--- src/rtl/sfifo_fwft.sv ---
// Single-clock FWFT FIFO with a registered head entry, occupancy count and almost flags.
// Define SFIFO_PEAK_EN to add the peak port: the high-water mark of count since the last rst or flush.
module sfifo_fwft #(
  parameter int WIDTH    = 8,
  parameter int DEPTH    = 16,
  parameter int AF_LEVEL = DEPTH - 2,
  parameter int AE_LEVEL = 2
) (
  input  logic                       clk,
  input  logic                       rst,
  input  logic                       flush,
  input  logic                       in_valid,
  output logic                       in_ready,
  input  logic [WIDTH-1:0]           in_data,
  output logic                       out_valid,
  input  logic                       out_ready,
  output logic [WIDTH-1:0]           out_data,
  output logic [$clog2(DEPTH+1)-1:0] count,
  output logic                       almost_full,
  output logic                       almost_empty
`ifdef SFIFO_PEAK_EN
  ,
  output logic [$clog2(DEPTH+1)-1:0] peak
`endif
);

  localparam int AW = $clog2(DEPTH);
  localparam int PW = AW + 1;
  localparam int CW = $clog2(DEPTH+1);
  localparam logic [CW-1:0] DEPTH_C = CW'(DEPTH);
  localparam logic [CW-1:0] AF_C    = CW'(AF_LEVEL);
  localparam logic [CW-1:0] AE_C    = CW'(AE_LEVEL);

  logic [WIDTH-1:0] r_mem [DEPTH];
  logic [WIDTH-1:0] r_head;
  logic [CW-1:0]    r_count;
  logic [PW-1:0]    r_wptr;
  logic [PW-1:0]    r_rptr;

  logic w_push;
  logic w_pop;
  logic w_mem_empty;
  logic w_load_in;
  logic w_load_mem;
  logic w_mem_wr;

  assign in_ready     = (r_count < DEPTH_C);
  assign out_valid    = (r_count != '0);
  assign out_data     = r_head;
  assign count        = r_count;
  assign almost_full  = (r_count >= AF_C);
  assign almost_empty = (r_count <= AE_C);

  assign w_push      = in_valid & in_ready;
  assign w_pop       = out_valid & out_ready;
  // Memory holds everything behind the head; full/empty differ only in the pointer MSB.
  assign w_mem_empty = (r_wptr == r_rptr);
  assign w_load_mem  = w_pop & ~w_mem_empty;
  // A push goes straight to the head when the head is (or is about to be) vacant.
  assign w_load_in   = w_push & w_mem_empty & (~out_valid | w_pop);
  assign w_mem_wr    = w_push & ~w_load_in;

  always_ff @(posedge clk) begin
    if (rst || flush) begin
      r_count <= '0;
      r_wptr  <= '0;
      r_rptr  <= '0;
    end else begin
      if (w_mem_wr)
        r_wptr <= r_wptr + PW'(1);
      if (w_load_mem)
        r_rptr <= r_rptr + PW'(1);
      if (w_push && !w_pop)
        r_count <= r_count + CW'(1);
      else if (w_pop && !w_push)
        r_count <= r_count - CW'(1);
    end
  end

  always_ff @(posedge clk) begin
    if (rst)
      r_head <= '0;
    else if (!flush) begin
      if (w_load_in)
        r_head <= in_data;
      else if (w_load_mem)
        r_head <= r_mem[r_rptr[AW-1:0]];
    end
  end

  always_ff @(posedge clk) begin
    if (w_mem_wr)
      r_mem[r_wptr[AW-1:0]] <= in_data;
  end

`ifdef SFIFO_PEAK_EN
  logic [CW-1:0] r_peak;

  always_ff @(posedge clk) begin
    if (rst || flush)
      r_peak <= '0;
    else if (r_count > r_peak)
      r_peak <= r_count;
  end

  assign peak = r_peak;
`endif

endmodule
--- config.mk ---
export PLATFORM = ihp-sg13g2
export DESIGN_NAME = sfifo_fwft
export DESIGN_NICKNAME = d
export VERILOG_FILES = /design/src/rtl/sfifo_fwft.sv
export SDC_FILE = /design/constraint.sdc
export NUM_CORES = 1
export LEC_CHECK = 0
export BUFFER_PORTS_ARGS = -buffer_cell sg13g2_buf_2
export CAP_MARGIN = 20
export CELL_PAD_IN_SITES_DETAIL_PLACEMENT = 1
export CELL_PAD_IN_SITES_GLOBAL_PLACEMENT = 1
export CORE_ASPECT_RATIO = 1.75
export CORE_MARGIN = 24
export CORE_UTILIZATION = 57
export CTS_CLUSTER_DIAMETER = 60
export CTS_CLUSTER_SIZE = 5
export DETAILED_ROUTE_END_ITERATION = 8
export PLACE_DENSITY = 0.89
export REMOVE_ABC_BUFFERS = 1
export SKIP_LAST_GASP = 1
export SYNTH_ARGS = -nofsm -noshare
export SYNTH_HDL_FRONTEND = slang
export SYNTH_SLANG_ARGS = --single-unit
export TNS_END_PERCENT = 100
--- constraint.sdc ---
create_clock -name clk -period 4.2 [get_ports clk]
set_clock_uncertainty 0.1 [all_clocks]
set_input_delay 0.63 -clock clk [delete_from_list [all_inputs] [get_ports clk]]
set_output_delay 0.63 -clock clk [all_outputs]
set_load 0.02 [all_outputs]
# Word level (Yosys, flattened, before mapping)
# Memory sizes are Yosys's and may differ from the RTL's. A register that Yosys moved wholly into a read port is not among the register bits.
# Cells that the tools add are included.
[op_classes] add_sub_neg=4 n_lt_le_gt_ge=3 n_eq_ne=1 muxes=8 n_bitwise=11 reduce_logical=9
[ops] cell="$mux 8" n=2
[ops] cell="$add 5x1->5 const B" n=3
[ops] cell="$mux 5" n=2
[ops] cell="$mux 4" n=2
[ops] cell="$and 1x1->1" n=6
[ops] cell="$eq 5x5->1" n=1
[ops] cell="$ge 5x4->1 const B" n=1
[ops] cell="$le 5x2->1 const B" n=1
[ops] cell="$lt 5x5->1 const B" n=1
[ops] cell="$reduce_bool 5->1" n=1
[ops] cell="$sub 5x1->5 const B" n=1
[ops] cell="$not 1->1" n=4
[ops] cell="$reduce_bool 2->1" n=2
[ops] cell="$logic_and 1x1->1" n=2
[ops] cell="$logic_not 1->1" n=2
[ops] cell="$mux 1" n=2
[ops] cell="$reduce_and 2->1" n=1
[ops] cell="$logic_or 1x1->1" n=1
[ops] cell="$or 1x1->1" n=1
[word_totals] register_bits=23 mem_bits_rw=128 inputBits=13 wordCells=41 n_memories=1
[mem_list] memory="r_mem" depth=16 width=8 rd=1 rd_clocked_by_memory_dff=1 write_ports=1 line_no="34" text="logic [WIDTH-1:0] r_mem [DEPTH];"

# Longest topological paths before layout
# Gate-level depths: netlist of run 1.
[depth] depth_word=8 mapped_depth=11 ltp_nobuf=6

# Least setup slack after synthesis of run 1
# No wires, ideal clock.
[synth_path] path_kind="input-to-reg" start="in out_ready" end="mem r_mem[14][0]" setup_ns=0.122 arrival_ns=1.483 required_time_ns=3.978 path_slack_ns=2.495 stages=9 path_buffers=3 cell_sequence="inv_1 > o21ai_1 > nand3_1 > buf_4 > nand2_2 > buf_8 > nor3_2 > buf_8 > mux2_1"
[synth_between] elab_chain_len=7
[synth_rtl] item="start, declared" line_no="16" text="input logic out_ready,"
[synth_rtl] item="$and 1x1->1" line_no="55" text="assign w_pop = out_valid & out_ready;"
[synth_rtl] item="$or 1x1->1" line_no="60" text="assign w_load_in = w_push & w_mem_empty & (~out_valid | w_pop);"
[synth_rtl] item="$and 1x1->1" line_no="60"
[synth_rtl] item="$not 1->1" line_no="61" text="assign w_mem_wr = w_push & ~w_load_in;"
[synth_rtl] item="$and 1x1->1" line_no="61"
[synth_rtl] item="$mux 1" line_no="92" text="if (w_mem_wr)"
[synth_rtl] item="$mux 1 (not written as such)" line_no="93" text="r_mem[r_wptr[AW-1:0]] <= in_data;"
[synth_rtl] item="end, declared" line_no="34"
# No other way between the ends.

# Final worst setup path of run 1
[layout_path] start="reg r_count[2] (netlist: count[2])" end="mem r_mem[5][1]"
[layout_between] elab_chain_len=8
[layout_rtl] item="start, declared" line_no="36" text="logic [CW-1:0] r_count;"
[layout_rtl] item="start signal, assigned" line_no="74" text="r_count <= r_count + CW'(1);"
[layout_rtl] item="start signal, assigned" line_no="76" text="r_count <= r_count - CW'(1);"
[layout_rtl] item="$lt 5x5->1 / $reduce_bool 5->1 (equally long branches)" line_no="47, 48"
[layout_rtl] item="$and 1x1->1, or another cell as far along" line_no="54" text="assign w_push = in_valid & in_ready;"
[layout_rtl] item="$and 1x1->1 / $or 1x1->1 (equally long branches)" line_no="60"
[layout_rtl] item="$and 1x1->1" line_no="60"
[layout_rtl] item="$not 1->1" line_no="61"
[layout_rtl] item="$and 1x1->1 *" line_no="61"
[layout_rtl] item="$mux 1 *" line_no="92"
[layout_rtl] item="$mux 1 (not written as such) *" line_no="93"
# Every way passes the cells marked *; elsewhere a longest branch is shown, timed or not.

==> results of run 1 <==
[report_power, final]
group	switching, uW	internal [uW]
Clock	528	1130
Combinational	135	135
Sequential	48.6	2130
[synthesized netlist by cell type]
library cell,number
nor3_1,5
or2_2,2
and2_1,5
nand3b_1,6
nand3_1,11
buf_2,9
tiehi,1
a21o_1,1
or3_2,1
a22oi_1,6
nand2b_1,15
nand2_2,1
a221oi_1,10
mux4_1,22
xor2_1,15
nor2b_2,1
buf_4,19
nand2b_2,1
nand2_1,9
inv_1,4
and4_2,1
buf_1,21
a21oi_1,5
xnor2_1,3
or3_1,1
mux2_1,148
or2_1,4
dfrbpq_1,155
nor4_1,7
o21ai_1,28
nand4_1,15
nor2b_1,4
nor3_2,8
mux2_2,1
buf_8,15
nor2_2,1
nor2_1,29
[worst max-delay path, stage by stage (launching register included)]
cell      delay, ns
dfrbpq_1       0.27
or3_1          0.19
o21ai_1        0.13
nand3_1        0.14
nand2_2        0.09
buf_1          0.18
nor3_1         0.77
mux2_1         0.32
[cell usage in the layout, fill, tap and decap left out, types with 6 or more instances in the layout]
master / count
nor2_1: 29
nand3b_1: 6
dfrbpq_1: 155
mux4_1: 22
nand4_1: 15
nand3_1: 11
buf_2: 29
nand2_1: 9
a221oi_1: 10
buf_1: 47
nor3_2: 8
nand2b_1: 15
buf_16: 16
tiehi: 155
mux2_1: 148
xor2_1: 15
nor4_1: 7
buf_8: 33
inv_1: 9
o21ai_1: 28
a22oi_1: 6
[stage by stage]
stage          power, uW  instance area, sq um  instances
4_1_cts             4100                 16400        810
3_5_place_dp        2440                 14900        756
2_1_floorplan       2340                 14300        680
5_1_grt             4200                 16400        810
3_3_place_gp        2420                 14900        756
6_report            4110                 16400        810
[final cells by class]
type	instances	area (sq um)
Sequential cell	155	7590
Clock buffer	49	1500
Multi-Input combinational cell	366	5560
Fill cell	1340	7760
Tie cell	155	1120
Clock inverter	5	27.2
Timing Repair Buffer	76	604
Inverter	4	21.8
[worst paths after layout]
path / start / endpoint / slack (ns) / cells past startpoint
worst max-delay path: count[2] / r_mem[5][1] / 1.87 / 7
worst min-delay path: r_mem[15][1] / r_mem[15][1] / 0.21 / 1
worst max register to register: count[2] / r_mem[5][1] / 1.87 / 7
worst min register to register: r_mem[15][1] / r_mem[15][1] / 0.21 / 1
[layer usage]
metal	up-vias	GRT usage	wire length (um)
Metal4	2	0.00808	1790
Metal1	2565	-	-
Metal3	251	0.122	11000
Metal2	2767	0.284	17900
Metal5	-	0	1
[state kept, by name (all words and copies together), names as in the netlist, named ones only]
register and cells:
r_mem 128, out_data 8, count 5, r_rptr 5, r_wptr 5
[kinds of logic (layout without fill, tap and decap cells)]
family / after synthesis / after routing / share of synthesized area
compound gates: 50 / 50 / 0.0372
flops: 155 / 155 / 0.540
simple gates: 127 / 127 / 0.0880
mux: 171 / 171 / 0.252
buf+inv: 68 / 134 / 0.0630
other cells: 1 / 155 / 0.000517
xor+xnor: 18 / 18 / 0.0186
==> results_dict.tcl, run 1 <==
set metrics [dict create \
    status "finished with violations" \
    failed_checks "fanout limit" \
    overflow 0 \
    finalWirelength_mm 30.7 \
    coreArea_sq_um 24200 \
    fin_setup_tns_ns 0 \
    grt_first_pass_wirelength_mm 46.2 \
    seq_area_frac_synth 0.540 \
    htree_levels 5 \
    ant_nets 0 \
    dr.pass1.iters 5 \
    grt_pass1_vias 5760 \
    io_pins 30 \
    ys_warn_count 1 \
    synth_seq_cells 155 \
    finalHoldViolCount 0 \
    grt_max_degree 17 \
    fin_util 0.679 \
    die_width_um 167 \
    avgViaCountPerCell 6.90 \
    initial_core_util 0.581 \
    fanout_violations 1 \
    tightest_slew_ns 1.21 \
    relSlewSlack 0.518 \
    clock-sinks 155 \
    hp-class "flop to flop" \
    root_buffer "buf_8" \
    nWellTaps 0 \
    syn_to_final_growth_pct 17.0 \
    p_per_area_nw_per_um2 250 \
    rsz0062_at_grt "no" \
    synth_area_per_cell_sq_um 23.8 \
    drc 0 \
    syn_area_sq_um 14000 \
    insertion_delay_ns 0.37 \
    dpl.hpwl_mm 20.4 \
    period_share 0.555 \
    setup_viol 0 \
    vias 5585 \
    clk_pin_slew_ns 0.03 \
    cts_tree "built" \
    antenna_found_initial 0 \
    cp_max_fo 8 \
    fin_nets 820 \
    place_ws_ns 1.58 \
    endpoint_kind "flop" \
    synth_area_leaders "dfrbpq_1 54%, mux2_1 19%, mux4_1 6.0%" \
    cp.arrival_ns 2.47 \
    clk_path_buf_depth 3 \
    numCtsBuffers 49 \
    ir_worst_vdd_mv 3.73 \
    whs_ns 0.215 \
    yosys.area.top_type_share 0.540 \
    slew_violations 0 \
    routedWlPerCell_um 37.9 \
    period_needed_ns 2.33 \
    antenna_cells 0 \
    syn-instance-count 590 \
    finalWorstSetupSlack_ns 1.87 \
    first_iter_violations 492 \
    cts_hold_buf 0 \
    p_leak_uw 0.517 \
    ys_types 37 \
    maxCapViolCount 0 \
    fp.dieArea_sq_um 42600 \
    fmaxAchievable_ghz 0.429 \
    path_class "flop to flop" \
    critPathLaunchType "flop" \
    port_buffers 29 \
    yosysTopAreaCell "dfrbpq_1" \
    cp.required_ns 4.34 \
    drive_above_1_share 0.117 \
    gp_congestion 0.508 \
    dieHeight_um 256 \
    cts_setup_buffers 0 \
    grt_util_all_layers 0.0983 \
    row_count 54 \
    cts_resized 0 \
]
Power figures use the tool's default switching activity.
==> run 2: changes to the inputs <==
--- a/config.mk
+++ b/config.mk
@@ -5,17 +5,18 @@
 export SDC_FILE = /design/constraint.sdc
 export NUM_CORES = 1
 export LEC_CHECK = 0
+export ABC_AREA = 1
 export BUFFER_PORTS_ARGS = -buffer_cell sg13g2_buf_2
 export CAP_MARGIN = 20
 export CELL_PAD_IN_SITES_DETAIL_PLACEMENT = 1
 export CELL_PAD_IN_SITES_GLOBAL_PLACEMENT = 1
 export CORE_ASPECT_RATIO = 1.75
 export CORE_MARGIN = 24
-export CORE_UTILIZATION = 57
+export CORE_UTILIZATION = 44
 export CTS_CLUSTER_DIAMETER = 60
 export CTS_CLUSTER_SIZE = 5
 export DETAILED_ROUTE_END_ITERATION = 8
-export PLACE_DENSITY = 0.89
+export PLACE_DENSITY = 0.78
 export REMOVE_ABC_BUFFERS = 1
 export SKIP_LAST_GASP = 1
 export SYNTH_ARGS = -nofsm -noshare
==> constraint.sdc (replaced) <==
create_clock -name clk -period 2.1 [get_ports clk]
set_clock_uncertainty 0.1 [all_clocks]
set_input_delay 0.315 -clock clk [delete_from_list [all_inputs] [get_ports clk]]
set_output_delay 0.315 -clock clk [all_outputs]
set_load 0.02 [all_outputs]
==> run 2 against run 1 <==
- the run still ends with fanout limit unresolved
- sequential power increased by 93%
- non-clock buffer count is 47 higher
- final area up 2.8%
- worst hold slack got worse by 0.19 ns
- setup slack got worse by 1.5 ns
- highest routed layer unchanged
- largest cell class unchanged
- global-route usage shrank 1.7 points
- clock power increased by 98%
==> results_dict.tcl, run 2 <==
set metrics [dict create \
    clk_path_buf_depth 3 \
    coreArea_sq_um 31100 \
    initial_core_util 0.452 \
    metal2_usage 0.228 \
    slew_violations 0 \
    row_count 61 \
    synth_area_leaders "dfrbpq_1 54%, o21ai_1 8.6%, nand2_1 7.6%" \
    synth_common_cells "155 x dfrbpq_1, 147 x nand2_1, 133 x o21ai_1" \
    first_iter_violations 376 \
    clk_pin_slew_ns 0.03 \
    failed_checks "fanout limit" \
    overflow 0 \
    dieHeight_um 284 \
    synth_area_per_cell_sq_um 15.8 \
    die_width_um 183 \
    yosys.area.top_type_share 0.540 \
    place_ws_ns 0.351 \
    wl_metal4_mm 1.52 \
    syn_to_final_growth_pct 20.3 \
    dpl-instance-area_sq_um 15400 \
    ys_types 29 \
    cp.required_ns 2.24 \
    comb_power_share 0.053 \
    routedWlPerCell_um 26.4 \
    maxCapViolCount 0 \
    clkPwrFrac 0.415 \
    grt_pass1_vias 6755 \
    p_per_area_nw_per_um2 468 \
    drc 0 \
    critPathLaunchType "flop" \
    finalHoldViolCount 0 \
    insertion_delay_ns 0.37 \
    clock-sinks 155 \
    cts_hold_buf 0 \
    antenna_found_initial 0 \
    status "finished with violations" \
    ff2ff_path_depth 12 \
    final_area_sq_um 16900 \
    grt_max_degree 17 \
    drive_above_1_share 0.0950 \
    dpl.hpwl_mm 23.1 \
    layout.cells.most_common_list "155 x dfrbpq_1, 155 x tiehi, 147 x nand2_1" \
    synth_seq_cells 155 \
    gp_congestion 0.509 \
    yosysTopAreaCell "dfrbpq_1" \
    cts_tree "built" \
    numCtsBuffers 49 \
    nWellTaps 0 \
    relSlewSlack 0.875 \
    rsz0062_at_grt "no" \
    whs_ns 0.0216 \
    antenna_cells 0 \
    tightest_slew_ns 0.314 \
    dr.pass1.iters 4 \
    root_buffer "buf_8" \
    synth.most_common_cell "dfrbpq_1" \
    use_metal3 0.103 \
    ant_nets 0 \
    syn-instance-count 888 \
    period_needed_ns 1.77 \
    seq_area_frac_synth 0.540 \
    sw_frac_of_total 0.168 \
    routed-wl-metal3_mm 10.9 \
    finalWirelength_mm 30.6 \
    syn_area_sq_um 14100 \
    fmaxAchievable_ghz 0.564 \
    finalWorstSetupSlack_ns 0.328 \
    cp.arrival_ns 1.91 \
    fp.dieArea_sq_um 52100 \
    grt_use_metal4 0.00753 \
    cp_max_fo 8 \
    power.switching_uw 1330 \
    drt-metal2-wl_mm 18.1 \
    endpoint_kind "flop" \
    grt-busiest-layer "Metal2" \
    vias 6454 \
    cts_resized 0 \
    path_class "flop to flop" \
    min_path_cells 3 \
    period_share 0.844 \
    grt_util_all_layers 0.0809 \
    fanout_violations 1 \
    ys_warn_count 1 \
    power.internal_uw 6580 \
    grt_first_pass_wirelength_mm 47.4 \
    htree_levels 5 \
    p_seq_frac 0.532 \
    p_leak_uw 0.852 \
    io_pins 30 \
    setup_viol 0 \
    cts_setup_buffers 0 \
    fin_nets 1168 \
    fin_util 0.543 \
    largest_reg_flops 128 \
    synth_ff_type "dfrbpq_1" \
    port_buffers 29 \
    hp-class "primary input to flop" \
    avgViaCountPerCell 5.57 \
    ir_worst_vdd_mv 8.73 \
]
run 2: changes by cell type in the layout (fill, tap and decap cells not counted), moves of 11 or more:
cell      delta
a21oi_1     +78
buf_1       +45
inv_1       +51
mux2_1     -148
mux4_1      -22
nand2_1    +138
nand2_2     +15
nand2b_1    +32
nand3_1     +83
nand4_1     -15
nor2_1      +22
o21ai_1    +105
xor2_1      -11
run 2: power groups by stage:
| stage | clock network [uW] | logic (uW) | registers (uW) |
|---|---|---|---|
| after detailed placement | 0 | 404 | 4240 |
| after CTS | 3320 | 411 | 4210 |
| final | 3280 | 416 | 4210 |
| after global placement | 0 | 392 | 4240 |
| after floorplan | 0 | 265 | 4230 |
| after global routing | 3470 | 464 | 4220 |
run 2: metrics by stage:
| step | power, uW | setup TNS [ns] | std cells |
|---|---|---|---|
| after floorplan | 4500 | -0.377 | 981 |
| after global placement | 4630 | 0 | 1104 |
| after detailed placement | 4650 | 0 | 1104 |
| after CTS | 7940 | 0 | 1158 |
| after global routing | 8150 | 0 | 1158 |
| final | 7910 | 0 | 1158 |
run 2: layout make-up:
cell class	instances	area (sq um)
Sequential cell	155	7590
Fill cell	2181	14200
Inverter	57	318
Multi-Input combinational cell	614	5360
Clock inverter	5	27.2
Clock buffer	49	1500
Timing Repair Buffer	123	978
Tie cell	155	1120
run 2: worst max-delay path, stage by stage (launching register included):
cell and delay [ns]:
dfrbpq_1 0.23, xnor2_1 0.12, nand2_1 0.05, nor2_1 0.04
and2_2 0.10, nand2_2 0.03, nand2_2 0.09, nor2b_2 0.10
nand2_2 0.11, nor2b_1 0.28, buf_1 0.23, nor2_1 0.07
a21oi_1 0.07
run 2: path summary, 6_finish.rpt:
path	end	slack (ns)	start
min reg2reg	r_mem[3][3]	0.19	r_mem[3][3]
max reg2reg	r_mem[5][3]	0.33	r_wptr[1]
min	r_mem[13][2]	0.02	in_data[2]
max	r_mem[5][3]	0.33	r_wptr[1]
run 2: cells by family (layout without fill, tap and decap cells):
| family | after synthesis | in the layout | synth area share |
|---|---|---|---|
| buffers and inverters | 118 | 234 | 0.0781 |
| flip-flops | 155 | 155 | 0.540 |
| AO/OA/AOI/OAI | 217 | 217 | 0.140 |
| AND/OR/NAND/NOR | 388 | 388 | 0.231 |
| other | 1 | 155 | 0.000516 |
| XOR/XNOR | 9 | 9 | 0.00929 |
run 2: per-layer routing:
layer	part of all wire	vias to the layer above
Metal3	0.36	126
Metal2	0.59	2885
Metal4	0.050	2
Metal5	0.00036	-
Metal1	-	3441
==> run 3: changes to the inputs <==
--- a/config.mk
+++ b/config.mk
@@ -12,11 +12,11 @@
 export CELL_PAD_IN_SITES_GLOBAL_PLACEMENT = 1
 export CORE_ASPECT_RATIO = 1.75
 export CORE_MARGIN = 24
-export CORE_UTILIZATION = 44
+export CORE_UTILIZATION = 49
 export CTS_CLUSTER_DIAMETER = 60
 export CTS_CLUSTER_SIZE = 5
 export DETAILED_ROUTE_END_ITERATION = 8
-export PLACE_DENSITY = 0.78
+export PLACE_DENSITY = 0.82
 export REMOVE_ABC_BUFFERS = 1
 export SKIP_LAST_GASP = 1
 export SYNTH_ARGS = -nofsm -noshare
==> constraint.sdc (replaced) <==
create_clock -name clk -period 1.75 [get_ports clk]
set_clock_uncertainty 0.1 [all_clocks]
set_input_delay 0.2625 -clock clk [delete_from_list [all_inputs] [get_ports clk]]
set_output_delay 0.2625 -clock clk [all_outputs]
set_load 0.02 [all_outputs]
==> run 3 against run 2 <==
- the run still ends with fanout limit unresolved
- via count increased by 6.8%
- power increased by 20%
- worst hold slack improved by 0.089 ns
==> results_dict.tcl, run 3 (synthesized netlist as in run 2, its figures left out) <==
set metrics [dict create \
    row_count 58 \
    fp.dieArea_sq_um 47900 \
    routedWlPerCell_um 27.0 \
    coreArea_sq_um 28000 \
    syn_to_final_growth_pct 23.0 \
    period_needed_ns 1.61 \
    io_pins 30 \
    power.internal_uw 7910 \
    grt_max_degree 17 \
    maxCapViolCount 0 \
    grt_util_all_layers 0.0921 \
    fmaxAchievable_ghz 0.620 \
    insertion_delay_ns 0.37 \
    endpoint_kind "flop" \
    numCtsBuffers 49 \
    nWellTaps 0 \
    fin_util 0.618 \
    tightest_slew_ns 0.278 \
    p_leak_uw 0.629 \
    root_buffer "buf_8" \
    vias 6890 \
    clkPwrFrac 0.415 \
    htree_levels 5 \
    antenna_cells 0 \
    die_width_um 176 \
    ir_worst_vdd_mv 11.3 \
    critPathLaunchType "flop" \
    first_iter_violations 423 \
    relSlewSlack 0.889 \
    drive_above_1_share 0.113 \
    period_share 0.922 \
    fanout_violations 1 \
    finalHoldViolCount 0 \
    clk_path_buf_depth 3 \
    slew_violations 0 \
    place_ws_ns 0.0954 \
    grt_pass1_vias 7055 \
    path_class "flop to flop" \
    port_buffers 29 \
    p_seq_frac 0.530 \
    clk_pin_slew_ns 0.03 \
    dr.pass1.iters 4 \
    initial_core_util 0.502 \
    drc 0 \
    hp-class "primary input to flop" \
    finalWorstSetupSlack_ns 0.137 \
    finalWirelength_mm 32.0 \
    p_per_area_nw_per_um2 551 \
    failed_checks "fanout limit" \
    cp.arrival_ns 1.75 \
    layout.cells.most_common_list "155 x dfrbpq_1, 155 x tiehi, 147 x nand2_1" \
    setup_viol 0 \
    status "finished with violations" \
    sw_frac_of_total 0.169 \
    gp_congestion 0.497 \
    cp.required_ns 1.89 \
    clock-sinks 155 \
    cts_tree "built" \
    cp_max_fo 8 \
    comb_power_share 0.055 \
    fin_nets 1198 \
    largest_reg_flops 128 \
    ant_nets 0 \
    power.switching_uw 1610 \
    dpl.hpwl_mm 23.3 \
    antenna_found_initial 0 \
    dieHeight_um 272 \
    overflow 0 \
    avgViaCountPerCell 5.80 \
    grt_first_pass_wirelength_mm 49.5 \
]
[run 3: final timing paths]
check | start | to | slack (ns) | cells after the start
setup / recovery | count[4] | out_data[5] | 0.14 | 10
hold / removal | flush | out_data[6] | 0.11 | 4
setup reg to reg | count[4] | out_data[5] | 0.14 | 10
hold reg to reg | r_mem[2][2] | r_mem[2][2] | 0.19 | 2
[run 3: cell type report]
class	instances	area (sq um)
Clock inverter	5	27.2
Sequential cell	155	7590
Fill cell	1940	10700
Tie cell	155	1120
Timing Repair Buffer	153	1350
Multi-Input combinational cell	614	5370
Clock buffer	49	1500
Inverter	57	319
[run 3: metal layers]
layer   wire, um  track usage
Metal2     19200        0.262
Metal4      1440      0.00689
Metal3     11400        0.117
Metal5        22            0
[run 3: power by group through the flow]
stage | clock network, uW | registers (uW) | logic [uW]
after floorplan | 0 | 5080 | 319
after global placement | 0 | 5080 | 483
final | 3960 | 5040 | 525
after detailed placement | 0 | 5080 | 497
after global routing | 4160 | 5060 | 591
after CTS | 3990 | 5050 | 511
[run 3: timing repair]
item / CTS / global route
endpoints found under the hold margin: 7 / 0
hold buffers: 7 / 0
resized for setup: 0 / 6
setup endpoints to repair: 0 / 48
setup buffers: 0 / 8
[run 3: metrics by stage]
| stage | cell area, sq um | cells | setup TNS, ns | power [uW] | hold WS [ns] |
|---|---|---|---|---|---|
| after floorplan | 14400 | 981 | -3.18 | 5400 | 0.166 |
| after global placement | 15500 | 1118 | 0 | 5560 | 0.176 |
| after detailed placement | 15500 | 1119 | 0 | 5580 | 0.179 |
| after CTS | 17200 | 1180 | 0 | 9540 | 0.0794 |
| after global routing | 17300 | 1188 | -0.0765 | 9800 | 0.114 |
| final | 17300 | 1188 | 0 | 9530 | 0.111 |
[run 3: critical path, stage by stage, from the launching register on]
cell      delay, ns
dfrbpq_1       0.22
nor2_1         0.16
nand3_1        0.22
nand2_2        0.11
nor2_1         0.10
inv_1          0.09
a21oi_2        0.15
buf_1          0.13
inv_4          0.05
nand2_1        0.07
a21oi_1        0.09
